[src/rtl/cpu_pkg.sv]
// Types and constants shared by fetch, instruction memory and decode.
package cpu_pkg;

  localparam int ADDR_W  = 12;
  localparam int INSTR_W = 19;

  typedef logic [ADDR_W-1:0]  addr_t;
  typedef logic [INSTR_W-1:0] instr_t;

  typedef enum logic [1:0] {
    BOOT = 2'd0,
    RUN  = 2'd1,
    HOLD = 2'd2
  } fetch_state_t;

endpackage

[src/rtl/pc_counter.sv]
// Program counter: async active-low reset, load for jumps, increment with wrap, hold.
module pc_counter #(
  parameter int ADDR_W = cpu_pkg::ADDR_W,
  parameter logic [ADDR_W-1:0] RESET_PC = '0
) (
  input  logic              clk,
  input  logic              rst,
  input  logic              load,
  input  logic [ADDR_W-1:0] target,
  input  logic              inc,
  output logic [ADDR_W-1:0] pc
);

  always_ff @(posedge clk or negedge rst) begin
    if (!rst) begin
      pc <= RESET_PC;
    end else if (load) begin
      pc <= target;
    end else if (inc) begin
      pc <= pc + ADDR_W'(1);
    end
  end

endmodule

[src/rtl/fetch_unit.sv]
// Instruction-fetch stage: PC drive, IF/ID capture register, decode handshake,
// jump redirect and delivered-instruction counter.
module fetch_unit #(
  parameter int ADDR_W  = cpu_pkg::ADDR_W,
  parameter int INSTR_W = cpu_pkg::INSTR_W,
  parameter logic [ADDR_W-1:0] RESET_PC = '0
) (
  input  logic               clk,
  input  logic               rst,
  input  logic               fetch_en,
  output logic [ADDR_W-1:0]  mem_address,
  input  logic [INSTR_W-1:0] mem_instruction,
  input  logic               redirect_valid,
  input  logic [ADDR_W-1:0]  redirect_target,
  output logic               out_valid,
  input  logic               out_ready,
  output logic [INSTR_W-1:0] out_instruction,
  output logic [ADDR_W-1:0]  out_pc,
  output logic [15:0]        fetch_count
);
  import cpu_pkg::*;

  fetch_state_t state, state_next;
  logic [ADDR_W-1:0] pc;
  logic deliver;
  logic capture;
  logic valid_next;

  assign deliver     = out_valid && out_ready;
  assign mem_address = pc;

  pc_counter #(
    .ADDR_W   (ADDR_W),
    .RESET_PC (RESET_PC)
  ) u_pc (
    .clk    (clk),
    .rst    (rst),
    .load   (redirect_valid),
    .target (redirect_target),
    .inc    (capture),
    .pc     (pc)
  );

  always_ff @(posedge clk or negedge rst) begin
    if (!rst) begin
      state <= BOOT;
    end else begin
      state <= state_next;
    end
  end

  // Redirect beats everything; BOOT spends one cycle without capturing.
  always_comb begin
    state_next = state;
    capture    = 1'b0;
    valid_next = out_valid;
    if (redirect_valid) begin
      state_next = RUN;
      valid_next = 1'b0;
    end else if (state == BOOT) begin
      state_next = RUN;
    end else if (fetch_en) begin
      if (!out_valid || out_ready) begin
        capture    = 1'b1;
        valid_next = 1'b1;
        state_next = RUN;
      end else begin
        state_next = HOLD;
      end
    end else if (deliver) begin
      valid_next = 1'b0;
    end
  end

  always_ff @(posedge clk or negedge rst) begin
    if (!rst) begin
      out_valid       <= 1'b0;
      out_instruction <= '0;
      out_pc          <= '0;
      fetch_count     <= '0;
    end else begin
      out_valid <= valid_next;
      if (capture) begin
        out_instruction <= mem_instruction;
        out_pc          <= pc;
      end
      if (deliver) begin
        fetch_count <= fetch_count + 16'd1;
      end
    end
  end

endmodule

[config.mk]
export PLATFORM = ihp-sg13g2
export DESIGN_NAME = fetch_unit
export DESIGN_NICKNAME = d
export VERILOG_FILES = /design/src/rtl/cpu_pkg.sv /design/src/rtl/pc_counter.sv /design/src/rtl/fetch_unit.sv
export SDC_FILE = /design/constraint.sdc
export NUM_CORES = 1
export LEC_CHECK = 0
export BUFFER_PORTS_ARGS = -buffer_cell sg13g2_buf_2
export CORE_AREA = 18 18 123 126
export DETAILED_ROUTE_END_ITERATION = 8
export DIE_AREA = 0 0 141 144
export PLACE_DENSITY = 0.76
export SLEW_MARGIN = 0
export SYNTH_ARGS = -nofsm -noshare
export SYNTH_HDL_FRONTEND = slang
export SYNTH_SLANG_ARGS = --single-unit
export TNS_END_PERCENT = 30
[constraint.sdc]
create_clock -name clk -period 1 [get_ports clk]
set_input_delay 0.2 -clock clk [delete_from_list [all_inputs] [get_ports clk]]
set_output_delay 0.2 -clock clk [all_outputs]
set_load 0.05 [all_outputs]
---- Yosys cells after proc, flatten, opt, wreduce, memory -nomap -nowiden ----
Cells that the tools add are included.
word-level totals
  register bits ........................... 62
  output and inout bits ................... 60
  word-level logic and storage cells ...... 33
cells by class
  add/sub/neg operators ................... 2
  equal/unequal tests ..................... 2
  multiplexer cells ....................... 15
  reductions and logical operators ........ 8
operator list
  operator                                                                  count
  12-bit two-way mux                                                        2
  16-bit by 1-bit adder with 16-bit output (second input constant)          1
  12-bit by 1-bit adder with 12-bit output (second input constant)          1
  1-bit two-way mux                                                         9
  2-bit two-way mux                                                         4
  3-bit nonzero test                                                        2
  3-bit by 1-bit inequality test with 1-bit output (second input constant)  1
  3-bit AND reduction                                                       1
  2-bit logical NOT                                                         1
  2-bit inequality test (second input constant)                             1
  2-bit nonzero test                                                        1
  1-bit logical AND                                                         1
  1-bit logical NOT                                                         1
  1-bit logical OR                                                          1

---- Logic depth before layout (Yosys ltp) ----
Gate-level depths: netlist of the first run.
  depth after elaboration ................. 8
  mapped depth ............................ 5

---- Cells and area by module ----
A second synthesis of the first run with hierarchy kept.
second synthesis, totals
  cells, all modules ...................... 203
  area total of the unflattened synthesis .. 4,751.9 µm²
modules (own cells, without submodules)
  module      instances  cells an instance  area an instance (µm²)
  fetch_unit  1          134                3,583.4
  pc_counter  1          69                 1,168.5

---- Least setup slack after synthesis of the first run ----
OpenSTA, ideal clock, no wires.
  kind .................................... register to register
  from .................................... register out_valid
  to ...................................... register fetch_count[9]
  library setup time ...................... 129 ps
  arrival time ............................ 1,136 ps
  required time ........................... 871 ps
  path slack .............................. -266 ps
  cell stages (with the launch flop) ...... 5
  path buffers ............................ 0
  clock period less this slack ............ 1,266 ps
  cells stage by stage .................... dfrbpq_1 -> nand4_1 -> nor3_2 -> and3_1 -> xor2_1
between the ends
  longest elaborated chain between the ends .. 1
ends and longest elaborated chain
  element                 RTL line          source
  from (decl)             fetch_unit.sv:15  output logic out_valid,
  from (signal assigned)  fetch_unit.sv:82  out_valid <= valid_next;
  1-bit logical AND       fetch_unit.sv:29  assign deliver = out_valid && out_ready;
  to (signal assigned)    fetch_unit.sv:88  fetch_count <= fetch_count + 16'd1;
  to (decl)               fetch_unit.sv:19  output logic [15:0] fetch_count
Every way passes these cells.
A chain may end at the register's enable or synchronous reset.

---- Final worst setup path of the first run ----
  from .................................... register out_valid
  to ...................................... register fetch_count[15]
Same word-level chain as after synthesis.

==> reports/results.txt, run 1 <==
Outcome -> finished with violations
Failing checks -> max-fanout violations, negative setup slack
Most area-consuming cells after synthesis -> dfrbpq_1 62%, mux2_1 11%, xnor2_1 5.0%
Placeable Area -> 0.0111 mm2
Critical-path maximum fanout -> 6
PnR worst setup slack -> -5.82 ps
Max cap viols -> 0
Initial Utilization -> 44.2%
Max incr delay on CP -> 210 ps
Slew HR -> 91.5%
Worst path top cell family by delay -> simple AND/OR/NAND/NOR gates
CTS tree -> built
Area fraction of the dominant cell type after synthesis -> 62.1%
Area of the multi-input gates -> 0.00181 mm2
Overall global routing resource usage -> 7.08%
Number of buffers and inverters on the critical path -> 1
Full die area -> 0.0203 mm2
Synth-to-layout area growth -> 44.9%
Clock Tree Buf Depth -> 2
R2r startpoint -> out_valid
#FFs+latches synth -> 62
Main combinational cell family by area after synthesis -> simple AND/OR/NAND/NOR gates
Fmax -> 0.994 GHz
RSZ-0062 raised after global routing -> yes
Hold Slack -> 35.1 ps
Post-synthesis compound-gate area fraction -> 3.19%
Post-Syn Area -> 0.00489 mm2
Share of layout cells above drive strength 1 -> 39.7%
Vias in the first global route -> 2255
Mapped Cells -> 218
First-pass GRT wire length -> 15.7 mm
CTS sink cnt -> 62
Max IR drop VDD -> 8430 uV
Synth warn -> 1
CP Class -> flip-flop to flip-flop
Simple-gate share of the synthesized area -> 14.9%
WP data arrival -> 1220 ps
Clock transition at path regs -> 30 ps
Dpl hpwl -> 7.87 mm
Placer's final routability congestion estimate -> 0.501
I/O pins -> 96
Yosys top cell by area -> dfrbpq_1
1st-iter DRT viols -> 81
Min-Delay Startpoint -> redirect_target[5]
Critical path, cell by cell -> nand4_1 -> buf_4 -> nor4_2 -> nand3_1 -> xnor2_1
Drt via density -> 5.29
DR pass1 iterations -> 4
Antenna cells -> 0
Synth cell types -> 27
Num CTS Buffers -> 17
Fillers -> 550
Taps Inserted -> 0
Largest net degree at the start of global routing -> 17
IO buf count -> 95
Die height -> 144 um
Syn_area_per_cell -> 22.4 um2
Critical path endpoint category -> flip-flop
Post-CTS Hold Buffers -> 0
Routed wire length -> 10.5 mm
Hold crit path type -> input pin to flip-flop
Register area share after synthesis -> 62.1%
Drt wl/cell -> 25.6 um
Worst setup startpoint -> out_valid
DRC -> 0
Fin util -> 64.0%
Pwr dens -> 1110 mW/mm2
Period Utilization, post-route -> 101%
Final hold vios -> 0
NumNets Final -> 432
Vias post-DR -> 2160
CP required -> 1210 ps
Die X -> 141 um
Period minus WS final -> 1010 ps
Static Leakage -> 307 nW
Worst setup SP type -> flip-flop
Routed Antenna Nets -> 0
Initial antenna violation count -> 0
Row cnt -> 28
Final setup vio count -> 3
Crit path max-delay cell type -> dfrbpq_2
Multiplexer share of the synthesized area -> 11.5%
Skew-Pair Late Insertion Delay -> 330 ps
Max-fanout violation count -> 1
Sequential cell area -> 0.00307 mm2
Final Slew Violations -> 0
# H-tree levels -> 4
Tot Pwr -> 7.86 mW
XOR/XNOR share of the synthesized area -> 6.82%
Root buffer cell -> buf_4
Pre-CTS setup slack -> -88.2 ps
GRT overflow -> 0
Worst Clk Skew -> 4.41 ps
Worst slew pin tran -> 213 ps
Synthesized Nets -> 254
routing by layer:
| metal | share of wire [%] | global-route usage (%) | wire length, um |
|---|---|---|---|
| Metal5 | 0 | 0 | 0 |
| Metal4 | 0.75 | 0 | 78 |
| Metal3 | 40 | 10.4 | 4220 |
| Metal2 | 59 | 18.8 | 6160 |
kinds of logic (layout without fill, tap and decap cells):
logic type                after synthesis  in the layout
and+or+nand+nor                        75             75
DFF                                    62             62
xor gates and xnor gates               23             23
muxes                                  31             31
buffers and inverters                  10            200
AOI/OAI and AO/OA                      17             17
power by group:
group	total, mW	switching, mW	internal (mW)
clock network	2.07	0.726	1.34
registers	4.06	0.179	3.88
logic	1.73	1.06	0.669
timing repair:
| item | 4_1_cts | 5_1_grt |
|---|---|---|
| resized for setup | 15 | 21 |
| pin swaps | 5 | 19 |
| setup buffers | 2 | 16 |
| endpoints found under the setup margin | 13 | 56 |
path summary, 6_finish.rpt:
| check | slack, ps | cells after the start | end |
|---|---|---|---|
| worst max-delay path | -6 | 5 | fetch_count[15] |
| worst min-delay path | 40 | 3 | u_pc.pc[5] |
| worst max register to register | -6 | 5 | fetch_count[15] |
| worst min register to register | 280 | 1 | fetch_count[15] |
| max in group asynchronous | 570 | 3 | out_pc[6] |
| min in group asynchronous | 200 | 2 | fetch_count[1] |
flip-flops by register name, summed over array words and instances (netlist names):
name,cells
state,2
out_instruction,19
fetch_count,16
out_pc,12
out_valid,1
u_pc.pc,12
cell usage after synthesis (all sizes together):
cell and instances:
dfrbpq 62, mux2 31, nand2 21, xnor2 17, nand3 15, o21ai 13, nor2b 8, buf 7
nand4 7, xor2 6, or4 5, nor2 4, nor4 4, a21oi 3, inv 3, nand2b 3
and4 2, or3 2, a22oi 1, and2 1, and3 1, nor3 1, or2 1
layout make-up:
cell class / instances / share of cell area (%)
Sequential cell: 62 / 43.3
Multi-Input combinational cell: 146 / 25.6
Timing Repair Buffer: 166 / 24.0
Clock buffer: 29 / 6.76
Inverter: 3 / 0.230
Clock inverter: 2 / 0.154
tightest hold or removal path: stages:
cell     delay (ps)
buf_2            60
nand2_1          40
o21ai_1          40
layout by cell type, fill, tap and decap left out, types with 2 or more instances in the layout:
| cell type | n |
|---|---|
| nand2_1 | 20 |
| inv_1 | 5 |
| dfrbpq_1 | 44 |
| nor2_1 | 3 |
| buf_2 | 99 |
| a21oi_1 | 3 |
| xor2_1 | 6 |
| buf_1 | 60 |
| nor2b_1 | 7 |
| nand4_1 | 7 |
| buf_8 | 32 |
| o21ai_1 | 13 |
| and4_1 | 2 |
| buf_4 | 3 |
| nand3_1 | 15 |
| mux2_1 | 31 |
| or4_1 | 5 |
| nor4_2 | 3 |
| dfrbpq_2 | 18 |
| xnor2_1 | 17 |
| nand2b_1 | 2 |
stage by stage:
stage | setup TNS [ps] | std cells | instance area [um2]
3_5_place_dp | -1750 | 359 | 6250
2_1_floorplan | -574 | 218 | 4930
3_3_place_gp | -1210 | 359 | 6250
5_1_grt | -1110 | 408 | 7090
4_1_cts | -8.61 | 392 | 6850
6_report | -14.1 | 408 | 7090
Note: power is estimated with default switching activity, not from simulation.
==> run 2: changes to the inputs <==
ABC_CLOCK_PERIOD_IN_PS = 1000   (was not set)
CORE_AREA = 18 18 135 115   (was 18 18 123 126)
DIE_AREA = 0 0 153 133   (was 0 0 141 144)
==> run 2 against run 1 <==
First-iteration DRC count grew 16%; clock power hardly changed; clock skew up 0.85 ps; global-route usage fell by 0.29 points; register-to-register slack got worse by 60 ps; largest power group unchanged; hold slack about the same; total power barely moved; the flow still finishes with violations (max-fanout violations, negative setup slack); cell count shrank 4.9%; clock-buffer cell count unchanged.
==> reports/results.txt, run 2 (same netlist as run 1, synthesis figures left out) <==
DR WL Metal3 -> 4.49 mm (+6.5%)
GRT overflow -> 0 (unchanged)
Max cap viols -> 0 (unchanged)
Area after DPL -> 0.00621 mm2 (-0.70%)
Routed Antenna Nets -> 0 (unchanged)
Static Leakage -> 310 nW (+1.1%)
Synth-to-layout area growth -> 41.6%
Fin area -> 0.00693 mm2 (-2.3%)
Critical path, cell by cell -> buf_1 -> nor2b_1 -> or4_1 -> or4_1 -> nand3_1
CP required -> 1210 ps (about the same)
Largest net degree at the start of global routing -> 17 (unchanged)
IO buf count -> 95 (unchanged)
Hold Slack -> 34.7 ps (-0.372 ps)
R2r endpoint -> u_pc.pc[8]
R2r startpoint -> out_valid
Period minus WS final -> 1060 ps (+57.5 ps)
Worst Clk Skew -> 5.25 ps (+0.845 ps)
Final hold vios -> 0 (unchanged)
Initial Utilization -> 44.4% (+0.21 points)
Dpl hpwl -> 7.74 mm (-1.7%)
Drt via density -> 5.51 (+4.0%)
Num CTS Buffers -> 17 (unchanged)
CTS sink cnt -> 62 (unchanged)
Initial antenna violation count -> 0 (unchanged)
Clock Tree Buf Depth -> 2 (unchanged)
Min-Delay Startpoint -> redirect_target[5]
Slew HR -> 91.0% (-0.47 points)
Period Utilization, post-route -> 106% (+5.7 points)
Most frequent cells in the layout -> 97 x buf_2, 45 x dfrbpq_1, 43 x buf_1
Critical-path maximum fanout -> 5 (-1)
Hold crit path type -> input pin to flip-flop
CTS tree -> built
Failing checks -> max-fanout violations, negative setup slack
Critical path endpoint category -> flip-flop
Most common cell after layout, fill and taps aside -> buf_2
Vias post-DR -> 2136 (-1.1%)
WP data arrival -> 1270 ps (+50 ps)
Die X -> 153 um (+8.5%)
Metal4 Wirelength -> 140 um (+79%)
Final setup vio count -> 5 (+2)
Die height -> 133 um (-7.6%)
Worst slew pin tran -> 225 ps (+11.9 ps)
Hold EP -> u_pc.pc[5]
Largest registers -> out_instruction x19, fetch_count x16
Drt wl/cell -> 26.1 um (+1.9%)
Row cnt -> 25 (-11%)
RSZ-0062 raised after global routing -> yes
I/O pins -> 96 (unchanged)
Taps Inserted -> 0 (unchanged)
Max-fanout violation count -> 1 (unchanged)
Full die area -> 0.0203 mm2 (+0.22%)
Placer's final routability congestion estimate -> 0.532 (+6.2%)
Share of layout cells above drive strength 1 -> 41.2% (+1.5 points)
Largest register by flop count -> out_instruction
First-pass GRT wire length -> 15.2 mm (-3.1%)
Crit path max-delay cell type -> or4_1
Clock transition at path regs -> 30 ps (about the same)
Dpl cells -> 351 (-2.2%)
PnR worst setup slack -> -63.3 ps (-57.5 ps)
Fmax -> 0.940 GHz (-5.4%)
Post-CTS Hold Buffers -> 0 (unchanged)
Top cell by count, worst path -> or4_1
Reg2Reg Depth -> 5 (unchanged)
Skew-Pair Late Insertion Delay -> 330 ps (about the same)
Max IR drop VDD -> 9900 uV (+17%)
NumNets Final -> 412 (-4.6%)
# H-tree levels -> 4 (unchanged)
Pwr dens -> 1130 mW/mm2 (+2.3%)
CP Class -> flip-flop to flip-flop
Root buffer cell -> buf_4
Overall global routing resource usage -> 6.79% (-0.29 points)
Pre-CTS setup slack -> -84.0 ps (+4.21 ps)
1st-iter DRT viols -> 94 (+16%)
DRC -> 0 (unchanged)
Outcome -> finished with violations
Reg2Reg Setup Slack -> -60 ps (-60 ps)
DR pass1 iterations -> 4 (unchanged)
Max reg flops -> 19 (unchanged)
Hold Path Stages -> 3 (unchanged)
Routed wire length -> 10.1 mm (-3.1%)
Worst setup SP type -> flip-flop
Final Slew Violations -> 0 (unchanged)
Max incr delay on CP -> 310 ps (+100 ps)
Vias in the first global route -> 2258 (+0.13%)
Placeable Area -> 0.0110 mm2 (-0.47%)
Antenna cells -> 0 (unchanged)
Top routing layer in use -> Metal4
Setup TNS -> -188 ps (-174 ps)
Non-filler cells, final -> 388 (-4.9%)
DRT Metal2 WL -> 5.51 mm (-11%)
run 2: cell count changes in the layout (fill, tap and decap cells not counted), sizes merged:
cell / change
buf: -20
run 2: metrics by stage:
stage	utilization (%)	total power, mW
2_1_floorplan	-	5.07
3_3_place_gp	56.3	5.66
3_5_place_dp	56.3	5.69
4_1_cts	61.5	7.81
5_1_grt	62.9	8.14
6_report	62.9	7.86
run 2: cell type report:
cell class                 instances  area [um2]
fill                             549        4090
sequential                        62        3070
multi-input combinational        146        1820
timing repair buffer             146        1530
clock buffer                      29         479
inverter                           3        16.3
clock inverter                     2        10.9
run 2: worst max-delay path by stage:
stage	from	endpoint	depth (start not counted)
after floorplan	out_valid	fetch_count[9]	4
after global placement	out_ready	fetch_count[10]	6
after detailed placement	out_ready	fetch_count[10]	6
after CTS	fetch_count[5]	fetch_count[15]	5
after global routing	out_valid	u_pc.pc[4]	6
final	out_valid	u_pc.pc[8]	5
run 2: repair_timing:
item / CTS / global route
setup buffers: 2 / 4
setup endpoints to repair: 11 / 55
resized for setup: 11 / 23
endpoints found under the hold margin: 0 / 0
pin swaps: 2 / 12
run 2: layer usage:
layer   up-vias  GRT usage, %
Metal1     1145             -
Metal2      965          17.0
Metal3       26          11.0
Metal4        0             0
Metal5        -             0
run 2: power by group:
part           switching (mW)  total, mW  internal, mW
Combinational            1.05       1.73         0.679
Sequential              0.174       4.06          3.88
Clock                   0.727       2.07          1.34
run 2: critical path: cells and delay by family, from the launching register on:
| family | cells | cell delay [ps] |
|---|---|---|
| buffers and inverters | 1 | 80 |
| AND/OR/NAND/NOR | 4 | 670 |
| flip-flops | 1 | 200 |
